### src/rtl/branch_predictor_if.sv
// Fetch/execute-facing signal bundle of the branch predictor.
// The pipeline holds the master side and the predictor holds the slave side.
interface branch_predictor_if;
  logic [31:0] if_pc;
  logic        pred_taken;
  logic [31:0] pred_target;
  logic        ex_valid;
  logic        ex_is_branch;
  logic [31:0] ex_pc;
  logic        ex_br_en;
  logic [31:0] ex_target;
  logic        ex_pred_taken;
  logic [31:0] ex_pred_target;
  logic        mispredict;
  logic [31:0] redirect_pc;
  logic [31:0] branch_count;
  logic [31:0] mispredict_count;

  modport master (
    output if_pc, ex_valid, ex_is_branch, ex_pc, ex_br_en, ex_target,
           ex_pred_taken, ex_pred_target,
    input  pred_taken, pred_target, mispredict, redirect_pc,
           branch_count, mispredict_count
  );

  modport slave (
    input  if_pc, ex_valid, ex_is_branch, ex_pc, ex_br_en, ex_target,
           ex_pred_taken, ex_pred_target,
    output pred_taken, pred_target, mispredict, redirect_pc,
           branch_count, mispredict_count
  );
endinterface

### src/rtl/branch_predictor.sv
// Direct-mapped 2-bit counter predictor with BTB, mispredict detection and perf counters.
// Define BRANCH_PREDICT_EN for the dynamic tables; otherwise static predict-not-taken.
module branch_predictor #(
  parameter int ENTRIES = 64
) (
  input  logic              clk,
  input  logic              rst,
  branch_predictor_if.slave bp
);

  logic        update;
  logic        mispredict;
  logic [31:0] branch_count_q,     branch_count_d;
  logic [31:0] mispredict_count_q, mispredict_count_d;

  // A branch resolving while rst is high is dropped entirely.
  assign update = bp.ex_valid & bp.ex_is_branch & ~rst;

`ifdef BRANCH_PREDICT_EN
  localparam int IDX  = $clog2(ENTRIES);
  localparam int TAGW = 30 - IDX;

  logic            valid_q  [ENTRIES];
  logic [1:0]      ctr_q    [ENTRIES];
  logic [TAGW-1:0] tag_q    [ENTRIES];
  logic [31:0]     target_q [ENTRIES];

  logic [IDX-1:0]  if_idx, ex_idx;
  logic [TAGW-1:0] if_tag, ex_tag;
  logic            if_hit, ex_hit;
  logic            pred_taken;
  logic [1:0]      ctr_d;
  logic [1:0]      unused_if_pc_lsb;

  assign if_idx = bp.if_pc[IDX+1:2];
  assign if_tag = bp.if_pc[31:IDX+2];
  assign ex_idx = bp.ex_pc[IDX+1:2];
  assign ex_tag = bp.ex_pc[31:IDX+2];
  assign unused_if_pc_lsb = bp.if_pc[1:0];

  assign if_hit = valid_q[if_idx] && (tag_q[if_idx] == if_tag);
  assign ex_hit = valid_q[ex_idx] && (tag_q[ex_idx] == ex_tag);

  assign pred_taken     = if_hit & ctr_q[if_idx][1] & ~rst;
  assign bp.pred_taken  = pred_taken;
  assign bp.pred_target = pred_taken ? target_q[if_idx] : 32'h0;

  // NOTE: every always_comb output gets a default first so no path infers a latch.
  always_comb begin
    ctr_d = bp.ex_br_en ? 2'b10 : 2'b01;
    if (ex_hit) begin
      if (bp.ex_br_en) ctr_d = (ctr_q[ex_idx] == 2'b11) ? 2'b11 : ctr_q[ex_idx] + 2'd1;
      else             ctr_d = (ctr_q[ex_idx] == 2'b00) ? 2'b00 : ctr_q[ex_idx] - 2'd1;
    end
  end

  // NOTE: sequential state uses non-blocking assignments only.
  always_ff @(posedge clk) begin
    if (rst) begin
      for (int i = 0; i < ENTRIES; i++) begin
        valid_q[i] <= 1'b0;
        ctr_q[i]   <= 2'b01;
      end
    end else if (update) begin
      valid_q[ex_idx] <= 1'b1;
      ctr_q[ex_idx]   <= ctr_d;
    end
  end

  // NOTE: tag/target storage is not reset; valid_q guards it, so it can map onto RAM.
  always_ff @(posedge clk) begin
    if (update) begin
      tag_q[ex_idx] <= ex_tag;
      if (!ex_hit || bp.ex_br_en) target_q[ex_idx] <= bp.ex_target;
    end
  end

  assign mispredict = update &
                      ((bp.ex_br_en != bp.ex_pred_taken) |
                       (bp.ex_br_en & (bp.ex_pred_target != bp.ex_target)));
  assign bp.redirect_pc = mispredict ? (bp.ex_br_en ? bp.ex_target : bp.ex_pc + 32'd4)
                                     : 32'h0;
`else
  logic unused_static;

  assign unused_static  = ^{bp.if_pc, bp.ex_pc, bp.ex_pred_taken, bp.ex_pred_target};
  assign bp.pred_taken  = 1'b0;
  assign bp.pred_target = 32'h0;
  assign mispredict     = update & bp.ex_br_en;
  assign bp.redirect_pc = mispredict ? bp.ex_target : 32'h0;
`endif

  assign bp.mispredict = mispredict;

  always_comb begin
    branch_count_d     = branch_count_q;
    mispredict_count_d = mispredict_count_q;
    if (update)     branch_count_d     = branch_count_q + 32'd1;
    if (mispredict) mispredict_count_d = mispredict_count_q + 32'd1;
  end

  always_ff @(posedge clk) begin
    if (rst) begin
      branch_count_q     <= 32'h0;
      mispredict_count_q <= 32'h0;
    end else begin
      branch_count_q     <= branch_count_d;
      mispredict_count_q <= mispredict_count_d;
    end
  end

  assign bp.branch_count     = branch_count_q;
  assign bp.mispredict_count = mispredict_count_q;

endmodule

### src/flat_wrapper.sv
// flat-port wrapper written by rule: the top's interface ports become plain ports
module branch_predictor_flat 
#(
  parameter int ENTRIES = 64
)
  (clk, rst, bp_if_pc, bp_ex_valid, bp_ex_is_branch, bp_ex_pc, bp_ex_br_en, bp_ex_target, bp_ex_pred_taken, bp_ex_pred_target, bp_pred_taken, bp_pred_target, bp_mispredict, bp_redirect_pc, bp_branch_count, bp_mispredict_count);
  branch_predictor_if bp_i ();
  input  logic clk;
  input  logic rst;
  input wire logic [$bits(bp_i.if_pc)-1:0] bp_if_pc;
  input wire logic [$bits(bp_i.ex_valid)-1:0] bp_ex_valid;
  input wire logic [$bits(bp_i.ex_is_branch)-1:0] bp_ex_is_branch;
  input wire logic [$bits(bp_i.ex_pc)-1:0] bp_ex_pc;
  input wire logic [$bits(bp_i.ex_br_en)-1:0] bp_ex_br_en;
  input wire logic [$bits(bp_i.ex_target)-1:0] bp_ex_target;
  input wire logic [$bits(bp_i.ex_pred_taken)-1:0] bp_ex_pred_taken;
  input wire logic [$bits(bp_i.ex_pred_target)-1:0] bp_ex_pred_target;
  output wire logic [$bits(bp_i.pred_taken)-1:0] bp_pred_taken;
  output wire logic [$bits(bp_i.pred_target)-1:0] bp_pred_target;
  output wire logic [$bits(bp_i.mispredict)-1:0] bp_mispredict;
  output wire logic [$bits(bp_i.redirect_pc)-1:0] bp_redirect_pc;
  output wire logic [$bits(bp_i.branch_count)-1:0] bp_branch_count;
  output wire logic [$bits(bp_i.mispredict_count)-1:0] bp_mispredict_count;
  assign bp_i.if_pc = bp_if_pc;
  assign bp_i.ex_valid = bp_ex_valid;
  assign bp_i.ex_is_branch = bp_ex_is_branch;
  assign bp_i.ex_pc = bp_ex_pc;
  assign bp_i.ex_br_en = bp_ex_br_en;
  assign bp_i.ex_target = bp_ex_target;
  assign bp_i.ex_pred_taken = bp_ex_pred_taken;
  assign bp_i.ex_pred_target = bp_ex_pred_target;
  assign bp_pred_taken = bp_i.pred_taken;
  assign bp_pred_target = bp_i.pred_target;
  assign bp_mispredict = bp_i.mispredict;
  assign bp_redirect_pc = bp_i.redirect_pc;
  assign bp_branch_count = bp_i.branch_count;
  assign bp_mispredict_count = bp_i.mispredict_count;
  branch_predictor #(.ENTRIES(ENTRIES)) u_core (.clk(clk), .rst(rst), .bp(bp_i));
endmodule
### config.mk
export PLATFORM = asap7
export DESIGN_NAME = branch_predictor_flat
export DESIGN_NICKNAME = d
export VERILOG_FILES = /design/src/rtl/branch_predictor_if.sv /design/src/rtl/branch_predictor.sv /design/src/flat_wrapper.sv
export SDC_FILE = /design/constraint.sdc
export NUM_CORES = 1
export LEC_CHECK = 0
export ABC_AREA = 0
export CAP_MARGIN = 40
export CORE_MARGIN = 1.2
export CORE_UTILIZATION = 24
export CORNER = BC
export DETAILED_ROUTE_END_ITERATION = 10
export DONT_BUFFER_PORTS = 1
export PLACE_DENSITY = 0.44
export REMOVE_ABC_BUFFERS = 1
export SYNTH_ARGS = -nofsm -noshare
export SYNTH_HDL_FRONTEND = slang
export SYNTH_SLANG_ARGS = --single-unit
export TNS_END_PERCENT = 20
### constraint.sdc
# times in ps, capacitances in fF
create_clock -name clk -period 451 [get_ports clk]
set_clock_uncertainty 20 [all_clocks]
set_input_delay 45.1 -clock clk [delete_from_list [all_inputs] [get_ports clk]]
set_output_delay 45.1 -clock clk [all_outputs]
set_load 5 [all_outputs]
# Yosys cells after proc, flatten, opt, wreduce, memory -nomap -nowiden
# Cells that the tools add are included.
[classes] n_addsub=2 n_mux=1 bitwise=4
[op_table] op="$add 32x1->32 const B" count=2
[op_table] op="$mux 32" count=1
[op_table] op="$and 1x1->1" count=3
[op_table] op="$not 1->1" count=1
[totals] ff_bits=64 out_inout_bits=130 word_cells=9

# Longest topological paths before layout
# Gate-level depths: netlist of run 1.
[depth] depth_word=4 mapped_depth=6

# Worst setup path before layout of run 1
# No wires, ideal clock.
[synth_timing] kind="in2out" start="input rst" end="output bp_redirect_pc[22]" t_arrival_ps=170.6 required_time_ps=385.9 path_slack_ps=215.3 cell_stages=5 cell_sequence="BUFx2 INVx1 AND3x1 BUFx2 AND2x2"
[synth_between] elab_chain_cells=4
[synth_rtl] element="from (decl)" line="flat_wrapper.sv:9" source="input logic rst;"
[synth_rtl] element="$not 1->1" line="branch_predictor.sv:17" source="assign update = bp.ex_valid & bp.ex_is_branch & ~rst;"
[synth_rtl] element="$and 1x1->1" line="branch_predictor.sv:17"
[synth_rtl] element="$and 1x1->1" line="branch_predictor.sv:89" source="assign mispredict = update & bp.ex_br_en;"
[synth_rtl] element="named net bp_mispredict" line="flat_wrapper.sv:20" source="output wire logic [$bits(bp_i.mispredict)-1:0] bp_mispredict;"
[synth_rtl] element="$mux 32" line="branch_predictor.sv:90" source="assign bp.redirect_pc = mispredict ? bp.ex_target : 32'h0;"
[synth_rtl] element="to (decl)" line="flat_wrapper.sv:21" source="output wire logic [$bits(bp_i.redirect_pc)-1:0] bp_redirect_pc;"
# The timed path passes the listed nets, and every way through them passes these cells.

# Worst setup path after layout of run 1
[layout_timing] start="register u_core.mispredict_count_q[2] (netlist: u_core.bp.mispredict_count[2])" end="register u_core.mispredict_count_q[29] (netlist: u_core.bp.mispredict_count[29])"
[layout_between] elab_chain_cells=1
[layout_rtl] element="from (decl)" line="branch_predictor.sv:14" source="logic [31:0] mispredict_count_q, mispredict_count_d;"
[layout_rtl] element="from (signal assigned)" line="branch_predictor.sv:108" source="mispredict_count_q <= mispredict_count_d;"
[layout_rtl] element="$add 32x1->32" line="branch_predictor.sv:99" source="if (mispredict) mispredict_count_d = mispredict_count_q + 32'd1;"
# Every way passes these cells.
# A chain may end at the register's enable or synchronous reset.

==> results.cfg, run 1 <==
[timing]
hold_violations = 0
rsz0062_at_grt = false
setup_tns_ps = 0
layout_min_cycle_time_ps = 253
max_slew_margin = 0.618
setup_violations = 0
fin_crit_sh = 0.560
timing.fmax_ghz = 3.96
drv_slew = 0
fin_ws_ps = 198
worst_slew_pin_slew_ps = 122

[cts]
tritoncts.num_buffers = 9
clk_latency_ps = 48
clk_pin_slew_ps = 17
clockBufferDepth = 2
cts_max_level = 3
hold_buffers = 5
cts_resized = 0
postCtsSetupRepairBufs = 0
cts_tree = done
cts-root-buf = BUFx4
cts.sinks = 64

[job]
max_cap_violations = 0

[critical_path]
critical_path.endpoint = u_core.bp.mispredict_count[29]$_SDFFE_PP0P_
worst-path-buf-inv = 0
cp_top_family = simple AND/OR/NAND/NOR gates
critPathMaxStageDelay_ps = 57
cp.depth = 5
r2r-end = u_core.bp.mispredict_count[29]$_SDFFE_PP0P_
path_common_cell = OR4x1
r2r-start = u_core.bp.mispredict_count[2]$_SDFFE_PP0P_
arrival_ps = 274
cp_max_fo = 15
reg2reg_depth = 5
critical_path.startpoint = u_core.bp.mispredict_count[2]$_SDFFE_PP0P_
path_cells = OR2x2 > OR5x2 > OR4x1 > OR4x1 > NAND2x1
cp-end-kind = flip-flop
critPathKind = reg -> reg
regToRegSetupSlack_ps = 198
cpMaxStageDelayCell = OR5x2
start_kind = flip-flop
crit_required_ps = 472

[synth]
ys_warn_count = 1
seq_area_frac_synth = 0.331
postSynthCellCount = 475
synth_area_um2 = 56.3
synth-seq-cells = 64
syn_avg_cell_area_um2 = 0.119
synth_cell_types = 27

[routing]
wl_per_cell_um = 2.49
drt_pass1_iterations = 3
drc = 0
drtIter0Drc = 39
routed_wirelength_um = 1470
vias_per_cell = 6.75
via_count = 3987
ant_nets = 0

[cells_and_area]
drive_gt1_frac = 0.313
multi_input_area_um2 = 30.7
final_util = 0.259
fin_area_um2 = 59.5
seqCellArea_um2 = 18.7
synthToLayoutAreaGrowth_pct = 5.75
final_nets = 608
antenna_cells = 0
n_fill_cell = 1056

[floorplanning]
row_count = 56
fp.dieW_um = 17.7
ioPinCount = 264
start_util = 0.245
die-area_um2 = 314
coreArea_um2 = 230
die_h_um = 17.7

[global_routing]
grt.overflow.total = 0
first_global_vias = 3826
grt_pass1_wl_um = 2190
grt_max_degree = 60
track_usage = 0.0557

[placed_design]
place_congestion = 0.517
dp_worst_setup_slack_ps = 173
numPortBuffers = 0
placed_area_um2 = 57.1
dpl.hpwl_um = 1120

[pwr]
p_leak_nw = 37.3
power_density_nw_per_um2 = 6980
peakVddDrop_uv = 1640

[hold_path]
hold_class = in -> reg

[status]
status = finished, final reports clean
## kinds of logic (layout without fill, tap and decap cells)
group,after synthesis,after routing,share of synthesized area
compound gates,27,27,0.0539
xor+xnor,38,38,0.110
buf+inv,118,90,0.122
flops,64,64,0.331
other cells,1,33,0.000777
simple gates,227,227,0.382
## per-layer routing
layer / up-vias / wire [um] / track usage
M5: 2 / 101 / 0.0265
M7: - / 0 / 0
M4: 110 / 187 / 0.0369
M2: 2072 / 555 / 0.114
M1: 1505 / - / -
M6: 0 / 0 / 0
M3: 298 / 624 / 0.0985
## flip-flops by register name (all words and copies together), names as in the netlist
register	cells
u_core.bp.mispredict_count	32
u_core.bp.branch_count	32
## how the worst min path moves through the flow
stage | start | endpoint | slack [ps] | cells past startpoint
2_1_floorplan | u_core.bp.mispredict_count[7]$_SDFFE_PP0P_ | u_core.bp.mispredict_count[7]$_SDFFE_PP0P_ | 20 | 1
3_3_place_gp | u_core.bp.mispredict_count[7]$_SDFFE_PP0P_ | u_core.bp.mispredict_count[7]$_SDFFE_PP0P_ | 22 | 1
3_5_place_dp | u_core.bp.mispredict_count[7]$_SDFFE_PP0P_ | u_core.bp.mispredict_count[7]$_SDFFE_PP0P_ | 22 | 1
4_1_cts | rst | u_core.bp.branch_count[0]$_SDFFE_PP0P_ | 0.4 | 2
5_1_grt | rst | u_core.bp.branch_count[0]$_SDFFE_PP0P_ | 0.5 | 2
6_report | rst | u_core.bp.branch_count[8]$_SDFFE_PP0P_ | 3 | 2
## power breakdown
| group | switching [mW] | total [mW] | internal [mW] |
|---|---|---|---|
| Sequential | 0.000575 | 0.214 | 0.214 |
| Clock | 0.0797 | 0.174 | 0.0945 |
| Combinational | 0.0225 | 0.0270 | 0.00445 |
## layout make-up
type,instances,area share
multi-input cells,292,0.516
flip-flops and latches,64,0.313
well taps,112,0.0548
inverters,67,0.0492
clock buffers,15,0.0296
tie cells,33,0.0242
repair buffers,7,0.0115
clock inverters,1,0.00122
## through the flow
stage / power [mW] / cells / hold WS [ps]
2_1_floorplan: 0.245 / 456 / 19.7
3_3_place_gp: 0.247 / 569 / 21.6
4_1_cts: 0.420 / 590 / 0.361
3_5_place_dp: 0.247 / 569 / 21.7
5_1_grt: 0.428 / 591 / 0.527
6_report: 0.415 / 591 / 2.83
## synth_stat cells
cell type	number	share of area
AND3x1	16	0.025
AO21x1	4	0.0062
OR4x1	42	0.076
AND2x4	1	0.0026
XNOR2x2	32	0.091
AOI21x1	4	0.0083
OR4x2	3	0.0062
OR2x2	12	0.019
BUFx2	47	0.061
BUFx3	1	0.0016
OR5x1	17	0.035
TIELOx1	1	0.00078
OA211x2	2	0.0041
OR3x1	37	0.057
OAI21x1	17	0.035
BUFx6f	3	0.0078
AND5x1	2	0.0041
AND2x2	70	0.11
DFFHQNx1	64	0.33
AND4x1	1	0.0018
OR5x2	1	0.0023
NAND2x2	1	0.0026
NOR2x1	8	0.012
INVx1	67	0.052
OR3x4	5	0.012
XNOR2x1	6	0.019
NAND2x1	11	0.017
## cells in the final DEF (no fill, tap or decap)
cell type / n
AND4x1: 1
OA211x2: 2
OR4x2: 3
INVx3: 1
AND3x1: 16
BUFx3: 1
BUFx4: 9
OAI21x1: 17
BUFx12: 3
OR5x1: 17
OR3x1: 37
OR2x2: 12
XNOR2x2: 32
INVx1: 67
NAND2x2: 1
AND2x4: 1
OR3x4: 5
AOI21x1: 4
NAND2x1: 11
AND5x1: 2
XNOR2x1: 6
DFFHQNx1: 64
BUFx4f: 2
OR5x2: 1
NOR2x1: 8
OR4x1: 42
AO21x1: 4
AND2x2: 70
BUFx2: 7
TIELOx1: 33
Note: power is estimated with default switching activity, not from simulation.
==> run 2, diff against run 1 <==
Clock period 451 ps to 235 ps, I/O delays scaled along.
==> run 2 against run 1 <==
Effect of this change: critical path depth stayed put; count of clock-buffer cells in the layout is 1 lower; flip-flop and latch count stayed put; die area stayed put; register-to-register slack worse by 190 ps; power is 82% higher; critical endpoint is now u_core.bp.branch_count[17]$_SDFFE_PP0P_; largest power group unchanged.
==> results.cfg, run 2 (synthesis results as in run 1) <==
[cts]
cts_resized = 0
cts_tree = done
clockBufferDepth = 2
tritoncts.num_buffers = 9
clk_pin_slew_ps = 16
cts-root-buf = BUFx4
cts.sinks = 64
postCtsSetupRepairBufs = 0
clk_latency_ps = 46
hold_buffers = 9
cts_max_level = 3

[hold_path]
hold_class = in -> reg
hp-start = rst

[routing]
via_count = 4142
drc = 0
ant_nets = 0
drtIter0Drc = 73
wl_per_cell_um = 2.38
routed_wirelength_um = 1510
vias_per_cell = 6.53
drt_pass1_iterations = 4

[pwr]
p_leak_nw = 43.1
power_density_nw_per_um2 = 12000
peakVddDrop_uv = 2960

[critical_path]
critPathKind = reg -> reg
critPathMaxStageDelay_ps = 46
path_cells = OR5x1 > OR4x2 > OR3x4 > XNOR2x2 > AND2x2
arrival_ps = 249
cp_max_fo = 12
crit_required_ps = 254
cpMaxStageDelayCell = OR4x2
critical_path.startpoint = u_core.bp.branch_count[6]$_SDFFE_PP0P_
start_kind = flip-flop
cp_top_family = simple AND/OR/NAND/NOR gates
worst-path-buf-inv = 0
cp-end-kind = flip-flop
regToRegSetupSlack_ps = 5
r2r-start = u_core.bp.branch_count[6]$_SDFFE_PP0P_

[floorplanning]
die-area_um2 = 314
die_h_um = 17.7
ioPinCount = 264
coreArea_um2 = 230
fp.dieW_um = 17.7
row_count = 56
start_util = 0.245

[timing]
holdWs_ps = 1.44
timing.fmax_ghz = 4.36
worst_slew_pin_slew_ps = 76.8
hold_violations = 0
drv_slew = 0
layout_min_cycle_time_ps = 230
max_slew_margin = 0.760
fin_crit_sh = 0.977
rsz0062_at_grt = false
setup_violations = 0

[cells_and_area]
seqCellArea_um2 = 18.7
antenna_cells = 0
synthToLayoutAreaGrowth_pct = 11.9
layout_commonest_cell = AND2x2
layout_common_cells = 70 x AND2x2, 67 x INVx1, 64 x DFFHQNx1
fin_area_um2 = 63.0
drive_gt1_frac = 0.370
multi_input_area_um2 = 30.7
final_nets = 653
n_fill_cell = 1097

[global_routing]
track_usage = 0.0569
first_global_vias = 3927
grt_pass1_wl_um = 2240
grt.overflow.total = 0
grt_max_degree = 34

[placed_design]
placed_area_um2 = 60.8
numPortBuffers = 0
dpl.hpwl_um = 1190
place_congestion = 0.514

[job]
max_cap_violations = 0

[status]
status = finished, final reports clean
[run 2: cell count changes in the layout (fill, tap and decap cells not counted)]
cell    previous run  this run
BUFx4f             2         1
BUFx3              1        42
INVx3              1         0
BUFx6f             0         1
BUFx2              7        12
BUFx12             3         1
[run 2: area by class of cell]
| class | count | share of cell area |
|---|---|---|
| tie cells | 33 | 0.0229 |
| well taps | 112 | 0.0519 |
| clock buffers | 14 | 0.0236 |
| multi-input cells | 292 | 0.488 |
| repair buffers | 52 | 0.0711 |
| inverters | 67 | 0.0465 |
| flip-flops and latches | 64 | 0.296 |
[run 2: per-layer routing]
| layer | up-vias | wire length (um) | track usage |
|---|---|---|---|
| M7 | - | 0 | 0 |
| M6 | 0 | 0 | 0 |
| M5 | 0 | 92 | 0.0244 |
| M4 | 104 | 210 | 0.0439 |
| M3 | 276 | 648 | 0.101 |
| M2 | 2170 | 557 | 0.112 |
| M1 | 1592 | - | - |
[run 2: path summary, 6_finish.rpt]
kind,endpoint,cells past startpoint
max,u_core.bp.branch_count[17]$_SDFFE_PP0P_,5
min,u_core.bp.mispredict_count[30]$_SDFFE_PP0P_,3
max reg2reg,u_core.bp.branch_count[17]$_SDFFE_PP0P_,5
min reg2reg,u_core.bp.mispredict_count[7]$_SDFFE_PP0P_,1
[run 2: report_power, final]
group	leakage (nW)	internal, mW	switching, mW	total, mW
Sequential	10.6	0.411	0.000666	0.411
Combinational	31.4	0.0109	0.0457	0.0567
Clock	1.13	0.146	0.142	0.288
[run 2: stage by stage]
stage / std cells / TNS, ps / setup slack, ps / power [mW] / util
after CTS: 634 / 0 / 6.28 / 0.764 / 0.274
after global routing: 634 / 0 / 1.86 / 0.776 / 0.274
after floorplan: 456 / -2631 / -79.1 / 0.469 / -
final: 634 / 0 / 5.49 / 0.756 / 0.274
after detailed placement: 611 / 0 / 3.27 / 0.475 / 0.264
after global placement: 611 / 0 / 2.50 / 0.475 / 0.264
[run 2: worst min-delay path, delay by kind of cell]
kind                   cells  cell delay (ps)
AO/OA/AOI/OAI              1               10
buffers and inverters      2               45
==> run 3, diff against run 2 <==
Settings changed: RECOVER_POWER from default to 25.
==> run 3 against run 2 <==
Effect of this change: core utilization about the same; via count unchanged; highest routed layer unchanged; critical endpoint unchanged; routed wire length unchanged.
==> results.cfg, run 3 (synthesis results as in run 1) <==
[timing]
layout_min_cycle_time_ps = 230
timing.fmax_ghz = 4.36
hold_violations = 0
drv_slew = 0
holdWs_ps = 1.44
worst_slew_pin_slew_ps = 76.8
setup_violations = 0
fin_crit_sh = 0.977
fin_ws_ps = 5.49
max_slew_margin = 0.760
setup_tns_ps = 0
rsz0062_at_grt = false

[routing]
wl_m3_um = 648
vias_per_cell = 6.53
ant_nets = 0
wl_m4_um = 210
drtIter0Drc = 73
routedLengthm2_um = 557
drc = 0
wl_per_cell_um = 2.38
routed_wirelength_um = 1510
drt_pass1_iterations = 4
via_count = 4142

[floorplanning]
fp.dieW_um = 17.7
row_count = 56
die_h_um = 17.7
coreArea_um2 = 230
ioPinCount = 264
die-area_um2 = 314
start_util = 0.245

[cts]
postCtsSetupRepairBufs = 0
cts_max_level = 3
cts.sinks = 64
clk_pin_slew_ps = 16
cts_tree = done
tritoncts.num_buffers = 9
clk_latency_ps = 46
clockBufferDepth = 2
cts-root-buf = BUFx4

[pwr]
power_density_nw_per_um2 = 12000
p_leak_nw = 43.0
peakVddDrop_uv = 2960
power_mw = 0.755

[critical_path]
critPathKind = reg -> reg
crit_required_ps = 254
cp_max_fo = 12
arrival_ps = 249
start_kind = flip-flop
cp-end-kind = flip-flop

[cells_and_area]
fin_area_um2 = 62.9
antenna_cells = 0
n_fill_cell = 1096
synthToLayoutAreaGrowth_pct = 11.8
final_nets = 653
layout_commonest_cell = AND2x2
finalNonFillerCells = 634
final_util = 0.273
drive_gt1_frac = 0.370
layout_common_cells = 70 x AND2x2, 67 x INVx1, 64 x DFFHQNx1

[placed_design]
dpl.hpwl_um = 1190
placedCellCount = 611
place_congestion = 0.514
numPortBuffers = 0
placed_area_um2 = 60.8
dp_worst_setup_slack_ps = 3.27

[hold_path]
hold_class = in -> reg

[global_routing]
grt_max_degree = 34
first_global_vias = 3927
track_usage = 0.0569
grt.overflow.total = 0
grt_pass1_wl_um = 2240

[job]
max_cap_violations = 0

[status]
status = finished, final reports clean
[run 3: changes by cell type in the layout (fill, tap and decap cells not counted)]
cell,previous run,this run
BUFx2,12,15
BUFx3,42,39
[run 3: cell type report]
class                           instances  area [um2]  share of cell area
Timing Repair Buffer                   52        4.43              0.0704
Sequential cell                        64        18.7               0.297
Multi-Input combinational cell        292        30.7               0.488
Tie cell                               33        1.44              0.0229
Tap cell                              112        3.27              0.0519
Clock buffer                           14        1.49              0.0236
Inverter                               67        2.93              0.0466
[run 3: critical path: stages (launching register included)]
cell,delay (ps)
DFFHQNx1,44
OR5x1,34
OR4x2,46
OR3x4,38
XNOR2x2,21
AND2x2,14
[run 3: where the power goes]
part | internal (mW) | switching (mW) | total (mW)
registers | 0.411 | 0.000652 | 0.411
clock network | 0.146 | 0.142 | 0.288
logic | 0.0108 | 0.0457 | 0.0565
[run 3: worst paths after layout]
path / from / end / slack (ps) / cells past startpoint
hold reg to reg: u_core.bp.mispredict_count[7]$_SDFFE_PP0P_ / u_core.bp.mispredict_count[7]$_SDFFE_PP0P_ / 23 / 1
setup / recovery: u_core.bp.branch_count[6]$_SDFFE_PP0P_ / u_core.bp.branch_count[17]$_SDFFE_PP0P_ / 5 / 5
setup reg to reg: u_core.bp.branch_count[6]$_SDFFE_PP0P_ / u_core.bp.branch_count[17]$_SDFFE_PP0P_ / 5 / 5
hold / removal: rst / u_core.bp.mispredict_count[30]$_SDFFE_PP0P_ / 1 / 3
[run 3: per-layer routing]
layer | GRT usage | vias up | part of all wire
M3 | 0.101 | 276 | 0.43
M1 | - | 1592 | -
M5 | 0.0244 | 0 | 0.061
M7 | 0 | - | 0
M2 | 0.112 | 2170 | 0.37
M4 | 0.0439 | 104 | 0.14
M6 | 0 | 0 | 0
[run 3: repair_timing]
item / CTS / global route
hold buffers: 9 / 0
hold endpoints to repair: 15 / 0
endpoints found under the setup margin: 0 / 0
gates resized for setup: 0 / 0
